This design was run with a modified .lib file in place of the original IHP SG13G2 PDK's. Gate delays, capacitances and power were changed (see the excerpt below), so these are not the results of the original IHP SG13G2. The PDK's .lef, .gds and wire RC files are unchanged.

<file path="src/rtl/piso_serializer.sv">
// Parallel-in/serial-out shifter: accepts a WIDTH-bit word on valid/ready and emits it one bit per shift_en tick.
// Define PISO_SERIALIZER_PARITY_EN to append an even-parity bit after each word.
module piso_serializer #(
  parameter int WIDTH     = 8,
  parameter bit MSB_FIRST = 1'b1
) (
  input  logic             clk,
  input  logic             reset,
  input  logic             in_valid,
  output logic             in_ready,
  input  logic [WIDTH-1:0] in_data,
  input  logic             shift_en,
  output logic             out_bit,
  output logic             out_valid,
  output logic             out_last,
  output logic             busy
);

  localparam int CNT_W = $clog2(WIDTH + 1);

`ifdef PISO_SERIALIZER_PARITY_EN
  typedef enum logic [1:0] {IDLE, SHIFT, PARITY} state_t;
  logic parity;
`else
  typedef enum logic {IDLE, SHIFT} state_t;
`endif

  state_t           state;
  logic [WIDTH-1:0] sr;
  logic [CNT_W-1:0] cnt;
  logic             last_cnt;
  logic             accept;

  function automatic logic head_bit(input logic [WIDTH-1:0] w);
    return MSB_FIRST ? w[WIDTH-1] : w[0];
  endfunction

  function automatic logic [WIDTH-1:0] shift_word(input logic [WIDTH-1:0] w);
    return MSB_FIRST ? {w[WIDTH-2:0], 1'b0} : {1'b0, w[WIDTH-1:1]};
  endfunction

  assign last_cnt = (cnt == CNT_W'(1));
  assign busy     = (state != IDLE);
  assign accept   = in_valid && in_ready;

  // A new word may load in the same cycle the final bit of the previous one leaves.
  always_comb begin
    in_ready = (state == IDLE);
`ifdef PISO_SERIALIZER_PARITY_EN
    if (state == PARITY && shift_en) in_ready = 1'b1;
`else
    if (state == SHIFT && last_cnt && shift_en) in_ready = 1'b1;
`endif
  end

  always_ff @(posedge clk or posedge reset) begin
    if (reset) begin
      state     <= IDLE;
      sr        <= '0;
      cnt       <= '0;
      out_bit   <= 1'b0;
      out_valid <= 1'b0;
      out_last  <= 1'b0;
`ifdef PISO_SERIALIZER_PARITY_EN
      parity    <= 1'b0;
`endif
    end else begin
      out_valid <= 1'b0;
      out_last  <= 1'b0;
      case (state)
        IDLE: ;
        SHIFT: begin
          if (shift_en) begin
            out_bit   <= head_bit(sr);
            out_valid <= 1'b1;
            sr        <= shift_word(sr);
            cnt       <= cnt - CNT_W'(1);
            if (last_cnt) begin
`ifdef PISO_SERIALIZER_PARITY_EN
              state    <= PARITY;
`else
              out_last <= 1'b1;
              state    <= IDLE;
`endif
            end
          end
        end
`ifdef PISO_SERIALIZER_PARITY_EN
        PARITY: begin
          if (shift_en) begin
            out_bit   <= parity;
            out_valid <= 1'b1;
            out_last  <= 1'b1;
            state     <= IDLE;
          end
        end
`endif
        default: state <= IDLE;
      endcase
      // Loading wins over the end-of-word transition so back-to-back words have no gap.
      if (accept) begin
        sr    <= in_data;
        cnt   <= CNT_W'(WIDTH);
        state <= SHIFT;
`ifdef PISO_SERIALIZER_PARITY_EN
        parity <= ^in_data;
`endif
      end
    end
  end

endmodule
</file>
<file path="config.mk">
export PLATFORM = ihp-sg13g2
export DESIGN_NAME = piso_serializer
export DESIGN_NICKNAME = d
export VERILOG_FILES = /design/src/rtl/piso_serializer.sv
export SDC_FILE = /design/constraint.sdc
export NUM_CORES = 1
export LEC_CHECK = 0
export BUFFER_PORTS_ARGS = -buffer_cell sg13g2_buf_4
export CORE_AREA = 22 22 85 88
export CTS_CLUSTER_DIAMETER = 40
export DETAILED_ROUTE_END_ITERATION = 8
export DIE_AREA = 0 0 107 110
export LIB_FILES = /design/modified/sg13g2_stdcell_typ_1p20V_25C.lib
export PLACE_DENSITY = 0.71
export SLEW_MARGIN = 20
export SYNTH_ARGS = -nofsm -noshare
export SYNTH_HDL_FRONTEND = slang
export SYNTH_SLANG_ARGS = --single-unit
</file>
<file path="constraint.sdc">
create_clock -name clk -period 3.4 [get_ports clk]
set_input_delay 0 -clock clk [delete_from_list [all_inputs] [get_ports clk]]
set_output_delay 0 -clock clk [all_outputs]
set_load 0.1 [all_outputs]
</file>
<file path="ihp-sg13g2_excerpts/config.mk">
# Some lines of ihp-sg13g2/config.mk
# The design's config.mk overrides what is set with ?=.
export DONT_USE_CELLS += \
sg13g2_lgcp_1 \
sg13g2_sighold \
sg13g2_slgcp_1 \
sg13g2_dfrbp_2
export CORE_MARGIN ?= 17.5
export PLACE_DENSITY ?= 0.65
export MIN_ROUTING_LAYER    ?= Metal2
export MAX_ROUTING_LAYER    ?= Metal5
</file>
<file path="ihp-sg13g2_excerpts/tech.lef">
# Some lines of ihp-sg13g2/lef/sg13g2_tech.lef
LAYER Metal1
  TYPE ROUTING ;
  DIRECTION HORIZONTAL ;
  PITCH 0.42 ;
  WIDTH 0.16 ;
END Metal1
LAYER Metal2
  TYPE ROUTING ;
  DIRECTION VERTICAL ;
  PITCH 0.48 ;
  WIDTH 0.20 ;
END Metal2
LAYER Metal3
  TYPE ROUTING ;
  DIRECTION HORIZONTAL ;
  PITCH 0.42 ;
  WIDTH 0.20 ;
END Metal3
LAYER Metal4
  TYPE ROUTING ;
  DIRECTION VERTICAL ;
  PITCH 0.48 ;
  WIDTH 0.20 ;
END Metal4
LAYER Metal5
  TYPE ROUTING ;
  DIRECTION HORIZONTAL ;
  PITCH 0.42 ;
  WIDTH 0.20 ;
END Metal5
# Some lines of ihp-sg13g2/lef/sg13g2_stdcell.lef
SITE CoreSite
  CLASS CORE ;
  SIZE 0.48 BY 3.78 ;
END CoreSite
</file>
<file path="ihp-sg13g2_excerpts/setRC.tcl">
# Some lines of ihp-sg13g2/setRC.tcl
# kohm/um and pF/um, for estimates until the routed wires are extracted.
set_layer_rc -layer Metal2 -resistance 2.53519E-03 -capacitance 1.69121E-04
set_layer_rc -layer Metal3 -resistance 1.54329E-03 -capacitance 1.82832E-04
set_layer_rc -layer Metal4 -resistance 6.31424E-04 -capacitance 1.66454E-04
set_layer_rc -layer Metal5 -resistance 6.84051E-04 -capacitance 8.57431E-05
set_wire_rc -signal -resistance 2.07259E-03 -capacitance 1.73072E-04
set_wire_rc -clock -resistance 2.48603E-03 -capacitance 1.44812E-04
</file>
<file path="ihp-sg13g2_excerpts/modified/cells.lib">
/* modified .lib: these are not the original PDK's values */
/* Excerpt of the modified library that the flow read. Cells: for some kinds of gate, the type with
   the most instances after synthesis of run 1. It also covers part of the worst setup path after
   synthesis of run 1. Some of that path's arcs have their delay table, with only the index points
   near the path's slews and loads. The other tables are samples, cut to their first index points.
   Other cells, attributes and tables are omitted. */
/* /design/modified/sg13g2_stdcell_typ_1p20V_25C.lib (modified) */
library (sg13g2_stdcell_typ_1p20V_25C) {
  delay_model : table_lookup;
  capacitive_load_unit (1,pf);
  leakage_power_unit : "1pW";
  time_unit : "1ns";
  voltage_unit : "1V";
  nom_voltage : 1.2;
  power_lut_template (POWER_7x7ds1) {
    variable_1 : input_transition_time;
    variable_2 : total_output_net_capacitance;
  }
  lu_table_template (TIMING_DELAY_7x7ds1) {
    variable_1 : input_net_transition;
    variable_2 : total_output_net_capacitance;
  }
  power_lut_template (passive_POWER_7x1ds1) {
    variable_1 : input_transition_time;
  }
  cell (sg13g2_a21o_1) {
    area : 12.7008;
    cell_leakage_power : 123.471;
    pin (X) {
      direction : "output";
      function : "((A1*A2)+B1)";
      timing () {
        related_pin : "A1";
        timing_sense : positive_unate;
        timing_type : combinational;
        cell_rise (TIMING_DELAY_7x7ds1) {
          index_1 ("0.0186, 0.0966, 0.174");
          index_2 ("0.001, 0.0234, 0.039");
          values ( \
            "0.155884, 0.292318, 0.377263", \
            "0.225121, 0.361796, 0.4467", \
            "0.274189, 0.413032, 0.498002" \
          );
        }
      }
      internal_power () {
        related_pin : "B1";
        rise_power (POWER_7x7ds1) {
          index_1 ("0.0186, 0.0966");
          index_2 ("0.001, 0.0234, 0.039");
          values ( \
            "0.00706238, 0.00753261, 0.00753424", \
            "0.00666006, 0.00705915, 0.00721067" \
          );
        }
      }
    }
    pin (A1) {
      direction : "input";
      capacitance : 0.00225559;
    }
    pin (A2) {
      direction : "input";
      capacitance : 0.00233009;
    }
    pin (B1) {
      direction : "input";
      capacitance : 0.00218425;
    }
  }
  cell (sg13g2_and4_1) {
    area : 14.5152;
    cell_leakage_power : 174.695;
    pin (X) {
      direction : "output";
      function : "(A*B*C*D)";
      timing () {
        related_pin : "A";
        timing_sense : positive_unate;
        timing_type : combinational;
        cell_rise (TIMING_DELAY_7x7ds1) {
          index_1 ("0.0186, 0.0966, 0.174");
          index_2 ("0.001, 0.0234, 0.039");
          values ( \
            "0.114921, 0.198617, 0.24464", \
            "0.145299, 0.229687, 0.275629", \
            "0.170109, 0.255424, 0.301672" \
          );
        }
      }
    }
    pin (A) {
      direction : "input";
      capacitance : 0.00260675;
    }
    pin (B) {
      direction : "input";
      capacitance : 0.00274537;
    }
    pin (C) {
      direction : "input";
      capacitance : 0.00274031;
    }
    pin (D) {
      direction : "input";
      capacitance : 0.00274907;
    }
  }
  cell (sg13g2_buf_2) {
    area : 9.072;
    cell_leakage_power : 295.918;
    pin (X) {
      direction : "output";
      function : "A";
      timing () {
        related_pin : "A";
        timing_sense : positive_unate;
        timing_type : combinational;
        cell_rise (TIMING_DELAY_7x7ds1) {
          index_1 ("0.0186, 0.0966, 0.174");
          index_2 ("0.001, 0.0468");
          values ( \
            "0.0633572, 0.142608", \
            "0.105664, 0.186137", \
            "0.133038, 0.215185" \
          );
        }
      }
    }
    pin (A) {
      direction : "input";
      capacitance : 0.00330027;
    }
  }
  cell (sg13g2_buf_4) {
    area : 14.5152;
    pin (X) {
      direction : "output";
      function : "A";
      timing () {
        related_pin : "A";
        timing_sense : positive_unate;
        timing_type : combinational;
        cell_rise (TIMING_DELAY_7x7ds1) {
          index_1 ("0.3294, 0.6408, 1.263");
          index_2 ("0.001, 0.0936");
          values ( \
            "0.210198, 0.305831", \
            "0.28295, 0.388287", \
            "0.388259, 0.511584" \
          );
        }
      }
    }
    pin (A) {
      direction : "input";
      capacitance : 0.00466471;
    }
  }
  cell (sg13g2_dfrbpq_1) {
    area : 48.9888;
    cell_leakage_power : 607.514;
    pin (Q) {
      direction : "output";
      function : "IQ";
      timing () {
        related_pin : "CLK";
        timing_sense : non_unate;
        timing_type : rising_edge;
        cell_rise (TIMING_DELAY_7x7ds1) {
          index_1 ("0.0186, 0.0966, 0.174");
          index_2 ("0.108, 0.18, 0.3");
          values ( \
            "0.488224, 0.701343, 1.05638", \
            "0.528866, 0.742121, 1.09785", \
            "0.556139, 0.76931, 1.12653" \
          );
        }
      }
    }
    pin (CLK) {
      direction : "input";
      capacitance : 0.00337901;
      internal_power () {
        rise_power (passive_POWER_7x1ds1) {
          index_1 ("0.0186, 0.0966");
          values ( \
            "0.00994212, 0.00959445" \
          );
        }
      }
    }
    pin (D) {
      direction : "input";
      capacitance : 0.00173194;
    }
    pin (RESET_B) {
      direction : "input";
      capacitance : 0.00620573;
    }
    ff (IQ,IQN) {
      clear : "RESET_B'";
      clocked_on : "CLK";
      next_state : "D";
    }
  }
  cell (sg13g2_inv_1) {
    area : 5.4432;
    cell_leakage_power : 47.2524;
    pin (Y) {
      direction : "output";
      function : "!(A)";
      timing () {
        related_pin : "A";
        timing_sense : negative_unate;
        timing_type : combinational;
        cell_rise (TIMING_DELAY_7x7ds1) {
          index_1 ("0.0186, 0.0966");
          index_2 ("0.001, 0.0234, 0.039");
          values ( \
            "0.0324922, 0.134137, 0.202456", \
            "0.0629368, 0.201259, 0.2723" \
          );
        }
      }
    }
    pin (A) {
      direction : "input";
      capacitance : 0.00332624;
    }
  }
  cell (sg13g2_mux2_1) {
    area : 18.144;
    cell_leakage_power : 216.778;
    pin (X) {
      direction : "output";
      function : "(!S*A0)+(S*A1)";
      timing () {
        related_pin : "A0";
        timing_sense : positive_unate;
        timing_type : combinational;
        cell_rise (TIMING_DELAY_7x7ds1) {
          index_1 ("0.0186, 0.0966");
          index_2 ("0.001, 0.0234");
          values ( \
            "0.106535, 0.201764", \
            "0.154424, 0.250102" \
          );
        }
      }
    }
    pin (A0) {
      direction : "input";
      capacitance : 0.00278055;
    }
    pin (A1) {
      direction : "input";
      capacitance : 0.00288461;
    }
    pin (S) {
      direction : "input";
      capacitance : 0.00505031;
    }
  }
  cell (sg13g2_nand2_1) {
    area : 7.2576;
    pin (Y) {
      direction : "output";
      function : "!(A*B)";
      timing () {
        related_pin : "A";
        timing_sense : negative_unate;
        timing_type : combinational;
        cell_fall (TIMING_DELAY_7x7ds1) {
          index_1 ("0.0186, 0.0966");
          index_2 ("0.039, 0.0648, 0.108");
          values ( \
            "0.308128, 0.480733, 0.769831", \
            "0.37749, 0.550358, 0.839559" \
          );
        }
      }
    }
    pin (A) {
      direction : "input";
      capacitance : 0.00334768;
    }
    pin (B) {
      direction : "input";
      capacitance : 0.00345462;
    }
  }
  cell (sg13g2_nand3b_1) {
    area : 12.7008;
    cell_leakage_power : 157.393;
    pin (Y) {
      direction : "output";
      function : "!(!A_N*B*C)";
    }
    pin (A_N) {
      direction : "input";
      capacitance : 0.00257817;
    }
    pin (B) {
      direction : "input";
      capacitance : 0.00344878;
    }
    pin (C) {
      direction : "input";
      capacitance : 0.00346821;
    }
  }
  cell (sg13g2_nor2b_1) {
    area : 9.072;
    cell_leakage_power : 148.494;
    pin (Y) {
      direction : "output";
      function : "!(A+!B_N)";
      timing () {
        related_pin : "A";
        timing_sense : negative_unate;
        timing_type : combinational;
        cell_rise (TIMING_DELAY_7x7ds1) {
          index_1 ("0.0186, 0.0966, 0.174");
          index_2 ("0.001, 0.0234, 0.039");
          values ( \
            "0.0572216, 0.272303, 0.418375", \
            "0.0943716, 0.329443, 0.475702", \
            "0.114398, 0.383619, 0.532185" \
          );
        }
      }
      internal_power () {
        related_pin : "B_N";
        rise_power (POWER_7x7ds1) {
          index_1 ("0.0186, 0.0966");
          index_2 ("0.001, 0.0234");
          values ( \
            "0.0059812, 0.00621048", \
            "0.00584463, 0.00613811" \
          );
        }
      }
    }
    pin (A) {
      direction : "input";
      capacitance : 0.00371282;
    }
    pin (B_N) {
      direction : "input";
      capacitance : 0.00287773;
    }
  }
  cell (sg13g2_o21ai_1) {
    area : 9.072;
    cell_leakage_power : 135.505;
    pin (Y) {
      direction : "output";
      function : "!((A1+A2)*B1)";
      timing () {
        related_pin : "A1";
        timing_sense : negative_unate;
        timing_type : combinational;
        cell_rise (TIMING_DELAY_7x7ds1) {
          index_1 ("0.0186, 0.0966");
          index_2 ("0.001, 0.0234");
          values ( \
            "0.120983, 0.404765", \
            "0.17258, 0.463418" \
          );
        }
      }
    }
    pin (A1) {
      direction : "input";
      capacitance : 0.00401214;
    }
    pin (A2) {
      direction : "input";
      capacitance : 0.00397531;
    }
    pin (B1) {
      direction : "input";
      capacitance : 0.00381946;
    }
  }
  cell (sg13g2_or2_1) {
    area : 9.072;
    cell_leakage_power : 86.1713;
    pin (X) {
      direction : "output";
      function : "(A+B)";
      timing () {
        related_pin : "A";
        timing_sense : positive_unate;
        timing_type : combinational;
        cell_rise (TIMING_DELAY_7x7ds1) {
          index_1 ("0.0186, 0.0966");
          index_2 ("0.001, 0.0234, 0.039");
          values ( \
            "0.108224, 0.234895, 0.318286", \
            "0.179578, 0.307254, 0.390747" \
          );
        }
      }
    }
    pin (A) {
      direction : "input";
      capacitance : 0.0021725;
    }
    pin (B) {
      direction : "input";
      capacitance : 0.00202147;
    }
  }
  cell (sg13g2_xnor2_1) {
    area : 14.5152;
    cell_leakage_power : 202.558;
    pin (Y) {
      direction : "output";
      function : "!(A^B)";
      timing () {
        related_pin : "A";
        timing_sense : non_unate;
        timing_type : combinational;
        cell_rise (TIMING_DELAY_7x7ds1) {
          index_1 ("0.0186, 0.0966");
          index_2 ("0.001, 0.0234");
          values ( \
            "0.0826821, 0.283351", \
            "0.124545, 0.332246" \
          );
        }
      }
    }
    pin (A) {
      direction : "input";
      capacitance : 0.00618397;
    }
    pin (B) {
      direction : "input";
      capacitance : 0.00559714;
    }
  }
}
</file>
The following results are with the modified .lib, not the original.
Cells and area after synthesis of run 1, for the excerpt's cell types
cells by type
  cell              number  area (um^2)
  dfrbpq_1          16      783.8
  nor2b_1           11      99.8
  inv_1             11      59.9
  a21o_1            8       101.6
  and4_1            6       87.1
  nand3b_1          6       76.2
  or2_1             6       54.4
  o21ai_1           4       36.3
  buf_2             3       27.2
  nand2_1           3       21.8
  mux2_1            2       36.3
  buf_4             2       29.0
  xnor2_1           2       29.0
  other types (17)  43      462.4
  total             123     1904.9

Cell delays on the worst setup path before layout of run 1
No wires, ideal clock.

launch
  kind = reg-to-output
  clock arrival at the launching flip-flop = 0.0000 ns

arcs
  cell      timing arc  edges         input transition (ns)  fanout  load (pF)  cell delay (ns)  output arrival (ns)
  dfrbpq_1  CLK to Q    rise to rise  0.0000                 3       0.1083     0.4793           0.4793
  buf_4     A to X      rise to rise  0.4743                 10      0.0348     0.2806           0.7599
  buf_2     A to X      rise to rise  0.0776                 10      0.0335     0.1523           0.9122
  buf_2     A to X      rise to rise  0.0895                 10      0.0283     0.1497           1.0618
  nand2_1   A to Y      rise to fall  0.0786                 1       0.1000     0.7699           1.8318

end of the path
  data arrival time = 1.8318 ns
  required time = 3.4000 ns
  slack = 1.5682 ns

The following results are with the modified .lib, not the original.
==> out/results.txt, run 1 <==
Number of standard cells in the final layout excluding fillers: 147
Power density relative to cell area: 331 nW/um^2
Pins Over Slew Limit: 0
Sequential-to-total area share from yosys stat: 41.1%
Clock transition at the registers of the reported paths: 0.06 ns
Worst path slowest cell: sg13g2_nor2b_2
Static leakage: 154 nW
Post-synth top area cell: sg13g2_dfrbpq_1
Drt pass-1 iters: 4
Top fanout value on the critical path: 8
Synth cell types: 30
CTS tree: built
Top-level I/O count: 17
Total power consumption of the routed design: 0.000717 W
Worst voltage drop across the vdd grid: 1.36 mV
Clock latency on the worst-skew pair: 0.23 ns
Number of port buffers: 16
Vertical die dimension: 110 um
Gp weighted congestion: 0.457
Fin nets: 161
Net count after synthesis: 135
Endpoint type of the worst setup path: output pin
Critical Path Start Type: register
Portion of the clock cycle consumed by the worst path in the final layout: 45.3%
Antenna fix cells: 0
Number of buffers on the longest clock path: 2
Number of buffers inserted by post-CTS setup repair: 0
Count of cells resized by post-cts repair: 0
Critical path's largest stage delay: 0.40 ns
Hold Path Class: input port to asynchronous set/reset pin
Most used flip-flop cell after synthesis: sg13g2_dfrbpq_1
Aggregate routed wire length: 3650 um
Finish-stage setup viols: 0
Average via count per standard cell: 6.41
Fraction of final layout cells sized beyond drive strength 1: 16.3%
Max_cap viols: 0
Antenna violations before repair: 0
Count of placed standard cells including taps: 142
Total via count after detailed routing: 942
Initial detailed-routing violation count: 103
Area fraction of the dominant cell type after synthesis: 41.1%
Setup Total Neg Slack: 0 ns
First-pass GRT wire length: 6040 um
Seq cells post-synth: 16
Crit path DAT: 1.54 ns
Cells after synthesis: 123
Clock Sink Count: 16
Max-Slew Margin vs Limit: 85.5%
R2R setup slack: 1.97 ns
Drt drc: 0
Start-to-end type of the worst setup path: register to output pin
Global route overflow: 0
Total Routing Usage GR: 4.77%
Reg2Reg Launch Point: cnt[0]$_DFFE_PP0P_
CTS H-tree depth: 2
Root buffer cell: sg13g2_buf_2
CTS Buf Count: 5
Area of the die: 11800 um^2
Timing-limited maximum frequency: 649 MHz
N_taps: 0
Area added between synthesis and finish: 13.8%
Width of the die: 107 um
Avg Synthesized Cell Area: 15.5 um^2
WL/cell: 24.8 um
Std-Cell Core Area: 4040 um^2
Pin slew with the least headroom to its limit: 0.363 ns
Max-fanout violation count: 0
Required time of the critical path: 3.40 ns
Maximum number of pins on one net before global-route repair: 9
Worst hold slack across all endpoints: 0.0634 ns
Reg-to-reg critical path endpoint: sr[1]$_DFFE_PP0P_
Tmin final: 1.54 ns
HPWL after DPL: 2790 um
Starting utilization of the core area: 47.1%
Site Rows: 17
Cell types with the largest area share after synthesis: sg13g2_dfrbpq_1, sg13g2_a21o_1, sg13g2_nor2b_1, sg13g2_and4_1, sg13g2_nand3b_1
Logic depth of the worst register-to-register path: 3
Cell-by-cell listing of the critical path: nor2b_2, nand3_1, nand2_1, buf_4
Synthesis warning total: 1
Number of antenna-violating nets in the routed design: 0
Top cells by count, synth: sg13g2_dfrbpq_1, sg13g2_inv_1, sg13g2_nor2b_1
Unrepaired setup endpoints after global routing: no
Most instantiated library cell after synthesis: sg13g2_dfrbpq_1
Hold violation count in the final report: 0
Total of hold buffers inserted after clock tree synthesis: 0
Post-route clock skew: 0.0139 ns
Result of the run: finished clean
Vias in the first global route: 966
Post-Syn Area: 1910 um^2
[stage by stage]
stage               area, um^2  util [%]  setup slack [ns]
floorplan                 1910         -              1.57
global placement          2120      52.5              2.00
detailed placement        2120      52.5              1.98
CTS                       2170      53.7              1.84
global route              2170      53.7              1.75
finish                    2170      53.7              1.86
[where the power goes]
| group | internal (W) | switching (W) |
|---|---|---|
| registers | 0.000316 | 0.0000445 |
| logic | 0.000135 | 0.000146 |
| clock network | 0.0000283 | 0.0000469 |
| total | 0.000479 | 0.000238 |
[sequential cells by signal, indices dropped and copies added (netlist names)]
name and cells:
sr 8, cnt 4, busy 1, out_bit 1
out_last 1, out_valid 1
[final cells by class]
| type | instances | area [um^2] |
|---|---|---|
| fillers | 216 | 1870 |
| flip-flops and latches | 16 | 784 |
| inverters | 11 | 59.9 |
| repair buffers | 26 | 305 |
| multi-input cells | 89 | 974 |
| clock buffers | 5 | 45.4 |
[placed cells by master (no fill, tap or decap)]
| cell | instances |
|---|---|
| sg13g2_dfrbpq_1 | 16 |
| sg13g2_nand2b_1 | 5 |
| sg13g2_nand3b_1 | 6 |
| sg13g2_mux2_1 | 2 |
| sg13g2_a22oi_1 | 6 |
| sg13g2_nand3_1 | 2 |
| sg13g2_a21oi_1 | 5 |
| sg13g2_a221oi_1 | 2 |
| sg13g2_xnor2_1 | 2 |
| sg13g2_nand2_2 | 1 |
| sg13g2_or3_1 | 2 |
| sg13g2_nor3_1 | 2 |
| sg13g2_nor2b_1 | 11 |
| sg13g2_a21o_1 | 8 |
| sg13g2_nand2_1 | 3 |
| sg13g2_or2_1 | 6 |
| sg13g2_nor2_1 | 5 |
| sg13g2_or4_1 | 5 |
| sg13g2_nand4_1 | 1 |
| sg13g2_and2_1 | 1 |
| sg13g2_inv_1 | 11 |
| sg13g2_and4_1 | 6 |
| sg13g2_o21ai_1 | 4 |
| sg13g2_nor4_1 | 2 |
| sg13g2_buf_1 | 10 |
| sg13g2_buf_4 | 16 |
| sg13g2_nor2b_2 | 1 |
| sg13g2_nor2_2 | 1 |
| sg13g2_buf_2 | 5 |
[worst max-delay path by stage]
| stage | start | endpoint | cells past startpoint | slack, ns |
|---|---|---|---|---|
| finish | cnt[0]$_DFFE_PP0P_ | in_ready | 4 | 1.86 |
| global route | cnt[0]$_DFFE_PP0P_ | in_ready | 4 | 1.75 |
| CTS | cnt[0]$_DFFE_PP0P_ | in_ready | 4 | 1.84 |
| detailed placement | cnt[0]$_DFFE_PP0P_ | sr[1]$_DFFE_PP0P_ | 3 | 1.98 |
| global placement | shift_en | sr[5]$_DFFE_PP0P_ | 5 | 2.00 |
| floorplan | busy$_DFF_PP0_ | in_ready | 4 | 1.57 |
[logic make-up after synthesis]
logic type	share of synthesized area, %
flops	41.1
simple gates	33.1
buf+inv	7.72
compound gates	14.6
mux	1.90
xor+xnor	1.52
[critical path: cells and delay by family (launching register included)]
kind / cells / cell delay (ns)
buffers and inverters: 1 / 0.23
DFF: 1 / 0.30
and+or+nand+nor: 3 / 0.80
[per-layer routing]
metal | share of wire [%] | routed length, um | global-route usage [%]
Metal2 | 54 | 1980 | 12.6
Metal3 | 43 | 1550 | 7.07
Metal4 | 3.2 | 115 | 0
Metal5 | 0 | 0 | 0
Power figures use the tool's default switching activity.
==> run 2, diff against run 1 <==
==> constraint.sdc (replaced) <==
create_clock -name clk -period 1.5 [get_ports clk]
set_input_delay 0 -clock clk [delete_from_list [all_inputs] [get_ports clk]]
set_output_delay 0 -clock clk [all_outputs]
set_load 0.1 [all_outputs]
The following results are with the modified .lib, not the original.
==> run 2 against run 1 <==
Net effect: final cell count increased by 6.1%; worst setup slack lost 1.7 ns; cell area increased by 3.5%; highest routed layer unchanged; routed wire length rose by 5.9%; clock power rose to 2.7 times the previous value; non-clock buffer count rose by 6; largest power group unchanged; total power is 140% higher; first-iteration DRC count shrank 30%; hold slack improved by 0.040 ns; die area unchanged; global-route usage rose by 0.13 points; sequential share of layout area fell by 1.1 points.
==> out/results.txt, run 2 (synthesis results as in run 1) <==
Vias in the first global route: 975 (+0.93%)
Total area of multi-input combinational cells: 978 um^2 (+0.37%)
Required time of the critical path: 1.63 ns (-1.77 ns)
Setup Total Neg Slack: 0 ns (unchanged)
Total net switching power: 0.000569 W (+140%)
Clock transition at the registers of the reported paths: 0.07 ns (about the same)
CTS tree: built
Vertical die dimension: 110 um (unchanged)
Total via count after detailed routing: 971 (+3.1%)
Pins Over Slew Limit: 0 (unchanged)
Unrepaired setup endpoints after global routing: no
Top fanout value on the critical path: 7 (-1)
Crit path DAT: 1.50 ns (-0.04 ns)
Static leakage: 146 nW (-5.8%)
Area added between synthesis and finish: 17.8%
Global route overflow: 0 (unchanged)
HPWL after DPL: 2800 um (+0.37%)
N_taps: 0 (unchanged)
Largest reg by FF count: sr
Std-Cell Core Area: 4040 um^2 (unchanged)
Drt pass-1 iters: 4 (unchanged)
Initial detailed-routing violation count: 72 (-30%)
Combinational fraction of design power: 39.3% (about the same)
Aggregate routed wire length: 3860 um (+5.9%)
Power density relative to cell area: 757 nW/um^2 (+130%)
Top-level I/O count: 17 (unchanged)
Clock network fraction of design power: 12.0% (+1.5 points)
Max_cap viols: 0 (unchanged)
CTS Buf Count: 5 (unchanged)
Most frequent cells in the layout: sg13g2_buf_1, sg13g2_buf_4, sg13g2_dfrbpq_1, sg13g2_nor2b_1, sg13g2_inv_1
Most frequent standard cell in the layout excluding fill and tap cells: sg13g2_buf_1
Area of the die: 11800 um^2 (unchanged)
Number of antenna-violating nets in the routed design: 0 (unchanged)
Max-fanout violation count: 0 (unchanged)
Antenna violations before repair: 0 (unchanged)
Root buffer cell: sg13g2_buf_2
Site Rows: 17 (unchanged)
Total power consumption of the routed design: 0.00170 W (+140%)
Max-Slew Margin vs Limit: 85.7% (+0.12 points)
Drt drc: 0 (unchanged)
Final-layout fill cell count: 239 (+11%)
Maximum number of pins on one net before global-route repair: 9 (unchanged)
Result of the run: finished clean
Width of the die: 107 um (unchanged)
Finish-stage setup viols: 0 (unchanged)
CTS H-tree depth: 2 (unchanged)
Starting utilization of the core area: 47.1% (unchanged)
Timing-limited maximum frequency: 729 MHz
Number of buffers on the longest clock path: 2 (unchanged)
Number of flip-flops under the largest register name: 8 (unchanged)
Average via count per standard cell: 6.22 (-2.9%)
Sequential cell fraction of total power: 48.7% (-1.5 points)
Portion of the clock cycle consumed by the worst path in the final layout: 91.4%
Clock Sink Count: 16 (unchanged)
Post-route clock skew: 0.00944 ns (-0.00448 ns)
Hold violation count in the final report: 0 (unchanged)
Largest registers: sr x8, cnt x4
Total Routing Usage GR: 4.90% (+0.13 points)
Worst voltage drop across the vdd grid: 4.98 mV (+270%)
Endpoint type of the worst setup path: register
Number of port buffers: 16 (unchanged)
Net switching share of the total power: 33.5% (+0.32 points)
Pint: 0.00113 W (+140%)
Fraction of final layout cells sized beyond drive strength 1: 18.6% (+2.3 points)
Worst hold slack across all endpoints: 0.103 ns (+0.0396 ns)
FF/Latch Area: 787 um^2 (+0.46%)
Critical Path Start Type: register
Fin nets: 167 (+3.7%)
Gp weighted congestion: 0.471 (+3.1%)
First-pass GRT wire length: 6170 um (+2.2%)
WL/cell: 24.8 um (-0.19%)
Clock latency on the worst-skew pair: 0.23 ns (about the same)
Start-to-end type of the worst setup path: register to register
Antenna fix cells: 0 (unchanged)
Tmin final: 1.37 ns
Hold Path Class: input port to register
Pin slew with the least headroom to its limit: 0.360 ns (-0.00310 ns)
## run 2: layer usage
metal	global-route usage, %	up-vias	wire, um
Metal1	-	508	-
Metal2	12.9	418	2030
Metal5	0	-	0
Metal3	7.26	45	1610
Metal4	0	0	225
## run 2: power by group through the flow
stage | clock [W] | combinational (W) | sequential [W]
final | 0.000204 | 0.000667 | 0.000826
after global routing | 0.000230 | 0.000720 | 0.000841
after CTS | 0.000212 | 0.000666 | 0.000822
after detailed placement | 0 | 0.000645 | 0.000833
after global placement | 0 | 0.000632 | 0.000832
after floorplan | 0 | 0.000435 | 0.000882
## run 2: layout make-up
class / count / share of cell area (%)
Timing Repair Buffer: 32 / 15.7
Clock buffer: 8 / 2.99
Sequential cell: 16 / 35.1
Inverter: 11 / 2.67
Multi-Input combinational cell: 89 / 43.6
## run 2: through the flow
| stage | instances | setup WS [ns] | utilization, % | area, um^2 |
|---|---|---|---|---|
| 3_5_place_dp | 146 | 0.0513 | 53.4 | 2160 |
| 5_1_grt | 156 | 0.00654 | 55.5 | 2240 |
| 2_1_floorplan | 123 | 0.143 | - | 1910 |
| 3_3_place_gp | 146 | 0.0833 | 53.4 | 2160 |
| 6_report | 156 | 0.128 | 55.5 | 2240 |
| 4_1_cts | 156 | 0.0831 | 55.5 | 2240 |
## run 2: timing repair
| action | 4_1_cts | 5_1_grt |
|---|---|---|
| setup endpoints to repair | 1 | 3 |
| pin swaps | 1 | 0 |
| setup buffers | 2 | 0 |
| hold buffers | 0 | 0 |
| gates resized for setup | 0 | 1 |
## run 2: worst max-delay path, stage by stage, from the launching register on
cell and delay [ns]:
sg13g2_dfrbpq_1 0.27, sg13g2_or2_1 0.39, sg13g2_or4_1 0.48, sg13g2_and4_1 0.12
## run 2: final timing paths
| check | slack [ns] | cells after the start | start | to |
|---|---|---|---|---|
| worst min register to register | 0.39 | 1 | sr[7]$_DFFE_PP0P_ | out_bit$_DFFE_PP0P_ |
| max in group asynchronous | 1.09 | 3 | reset | cnt[2]$_DFFE_PP0P_ |
| worst max register to register | 0.13 | 3 | cnt[1]$_DFFE_PP0P_ | sr[1]$_DFFE_PP0P_ |
| worst max-delay path | 0.13 | 3 | cnt[1]$_DFFE_PP0P_ | sr[1]$_DFFE_PP0P_ |
| min in group asynchronous | 0.36 | 3 | reset | sr[4]$_DFFE_PP0P_ |
| worst min-delay path | 0.10 | 4 | in_data[1] | sr[1]$_DFFE_PP0P_ |
==> run 3, diff against run 2 <==
--- a/config.mk
+++ b/config.mk
@@ -6,10 +6,10 @@
 export NUM_CORES = 1
 export LEC_CHECK = 0
 export BUFFER_PORTS_ARGS = -buffer_cell sg13g2_buf_4
-export CORE_AREA = 22 22 85 88
+export CORE_AREA = 18 18 81 84
 export CTS_CLUSTER_DIAMETER = 40
 export DETAILED_ROUTE_END_ITERATION = 8
-export DIE_AREA = 0 0 107 110
+export DIE_AREA = 0 0 99 102
 export LIB_FILES = /design/modified/sg13g2_stdcell_typ_1p20V_25C.lib
 export PLACE_DENSITY = 0.71
 export SLEW_MARGIN = 20
The following results are with the modified .lib, not the original.
==> run 3 against run 2 <==
Net effect: worst setup slack got worse by 0.024 ns; clock skew increased by 0.0013 ns; clock power shrank 2%; via count rose by 1.4%; utilization increased by 0.20 points; critical path type unchanged; critical endpoint is now sr[2]$_DFFE_PP0P_.
==> out/results.txt, run 3 (synthesis results as in run 1) <==
Std-Cell Core Area: 4010 um^2 (-0.76%)
Count of placed standard cells including taps: 144 (-1.4%)
Sequential cell fraction of total power: 48.8% (about the same)
Reg2Reg Launch Point: cnt[1]$_DFFE_PP0P_
Vias in the first global route: 985 (+1.0%)
Number of antenna-violating nets in the routed design: 0 (unchanged)
Number of flip-flops under the largest register name: 8 (unchanged)
Clock latency on the worst-skew pair: 0.23 ns (about the same)
Global route overflow: 0 (unchanged)
Finish-stage setup viols: 0 (unchanged)
Number of standard cells in the final layout excluding fillers: 155 (-0.64%)
CTS tree: built
Portion of the clock cycle consumed by the worst path in the final layout: 93.1% (+1.6 points)
Pins Over Slew Limit: 0 (unchanged)
Total via count after detailed routing: 985 (+1.4%)
Drt pass-1 iters: 4 (unchanged)
Tmin final: 1.40 ns (+0.0244 ns)
Max-fanout violation count: 0 (unchanged)
Largest registers: sr x8, cnt x4
Maximum number of pins on one net before global-route repair: 9 (unchanged)
Result of the run: finished clean
Design Area, Final: 2240 um^2 (-0.40%)
Static leakage: 147 nW (+1.1%)
Hold Path Class: input port to asynchronous set/reset pin
Area added between synthesis and finish: 17.3%
Metal4 layer wire length in the routed design: 148 um (-34%)
Drt drc: 0 (unchanged)
Hold violation count in the final report: 0 (unchanged)
Pin slew with the least headroom to its limit: 0.352 ns (-0.00723 ns)
Top-level I/O count: 17 (unchanged)
Clock Sink Count: 16 (unchanged)
Initial detailed-routing violation count: 72 (unchanged)
Pint: 0.00113 W (about the same)
Max_cap viols: 0 (unchanged)
Combinational fraction of design power: 39.4% (about the same)
Metal2 wire length: 1980 um (-2.7%)
N_taps: 0 (unchanged)
Starting utilization of the core area: 47.5% (+0.36 points)
Timing-limited maximum frequency: 716 MHz (-1.7%)
Reg-to-reg critical path endpoint: sr[2]$_DFFE_PP0P_
First-pass GRT wire length: 6130 um (-0.70%)
Logic depth of the worst register-to-register path: 3 (unchanged)
Worst voltage drop across the vdd grid: 6.47 mV (+30%)
Total net switching power: 0.000561 W (-1.4%)
Start-to-end type of the worst setup path: register to register
CTS Buf Count: 5 (unchanged)
Metal3 WL: 1560 um (-3.2%)
CTS H-tree depth: 2 (unchanged)
Max-Slew Margin vs Limit: 85.9% (+0.29 points)
Setup Total Neg Slack: 0 ns (unchanged)
WL/cell: 23.8 um (-3.9%)
Post-DP Area: 2140 um^2 (-0.67%)
R2R setup slack: 0.10 ns (-0.02 ns)
Endpoint type of the worst setup path: register
Antenna fix cells: 0 (unchanged)
Top fanout value on the critical path: 7 (unchanged)
Aggregate routed wire length: 3690 um (-4.5%)
Crit path DAT: 1.51 ns (about the same)
Width of the die: 99 um (-7.5%)
Unrepaired setup endpoints after global routing: no
Fin nets: 166 (-0.60%)
Most frequent standard cell in the layout excluding fill and tap cells: sg13g2_buf_1
Core occupancy in the finished layout: 55.7% (+0.20 points)
Site Rows: 17 (unchanged)
Clock network fraction of design power: 11.8% (-0.2 points)
Area of the die: 10100 um^2 (-14%)
Power density relative to cell area: 756 nW/um^2 (about the same)
Total Routing Usage GR: 5.69% (+0.80 points)
Largest reg by FF count: sr
Average via count per standard cell: 6.35 (+2.1%)
Gp weighted congestion: 0.460 (-2.3%)
Most frequent cells in the layout: sg13g2_buf_1, sg13g2_buf_4, sg13g2_dfrbpq_1, sg13g2_nor2b_1, sg13g2_inv_1
Root buffer cell: sg13g2_buf_2
Post-route clock skew: 0.0107 ns (+0.00126 ns)
Worst hold slack across all endpoints: 0.0576 ns (-0.0455 ns)
Critical Path Start Type: register
Clock transition at the registers of the reported paths: 0.07 ns (about the same)
Number of port buffers: 16 (unchanged)
Fraction of final layout cells sized beyond drive strength 1: 18.1% (-0.53 points)
Vertical die dimension: 102 um (-7.3%)
Number of buffers on the longest clock path: 2 (unchanged)
Net switching share of the total power: 33.2% (-0.31 points)
Antenna violations before repair: 0 (unchanged)
Required time of the critical path: 1.62 ns (about the same)
HPWL after DPL: 2660 um (-5.0%)
run 3: cell count changes in the layout (fill, tap and decap cells not counted):
cell and delta:
sg13g2_buf_2 -1
run 3: what timing repair did:
action	CTS	global route
hold buffers	0	0
pin swaps	0	1
resized for setup	0	1
endpoints found under the setup margin	1	3
setup buffers	1	2
run 3: critical path, stage by stage, from the launching register on:
cell and delay, ns:
sg13g2_dfrbpq_1 0.27, sg13g2_or2_1 0.41, sg13g2_or4_1 0.48, sg13g2_and4_1 0.12
run 3: power groups by stage:
stage	combinational (W)	clock [W]	sequential, W
global placement	0.000633	0	0.000827
detailed placement	0.000640	0	0.000830
CTS	0.000655	0.000207	0.000821
finish	0.000667	0.000199	0.000825
floorplan	0.000435	0	0.000882
global route	0.000724	0.000228	0.000844
run 3: worst max path at each step:
stage / slack (ns) / from / end / cells past startpoint
floorplan: 0.14 / busy$_DFF_PP0_ / cnt[2]$_DFFE_PP0P_ / 5
global placement: 0.13 / cnt[0]$_DFFE_PP0P_ / sr[6]$_DFFE_PP0P_ / 3
detailed placement: 0.12 / cnt[0]$_DFFE_PP0P_ / sr[6]$_DFFE_PP0P_ / 3
CTS: 0.06 / cnt[1]$_DFFE_PP0P_ / in_ready / 5
global route: 0.03 / cnt[0]$_DFFE_PP0P_ / in_ready / 5
finish: 0.10 / cnt[1]$_DFFE_PP0P_ / sr[2]$_DFFE_PP0P_ / 3
run 3: cell type report:
class,count,area (um^2)
Clock buffer,8,67.1
Fill cell,226,1770
Inverter,11,59.9
Multi-Input combinational cell,89,978
Sequential cell,16,787
Timing Repair Buffer,31,343
run 3: routing by layer:
metal | vias up | part of all wire [%] | GRT usage, %
Metal1 | 506 | - | -
Metal2 | 441 | 54 | 14.9
Metal3 | 36 | 42 | 8.44
Metal4 | 2 | 4.0 | 0.141
Metal5 | - | 0.16 | 0
run 3: stage by stage:
step	setup slack (ns)	power, W
2_1_floorplan	0.143	0.00132
3_3_place_gp	0.130	0.00146
3_5_place_dp	0.116	0.00147
4_1_cts	0.0568	0.00168
5_1_grt	0.0291	0.00180
6_report	0.104	0.00169
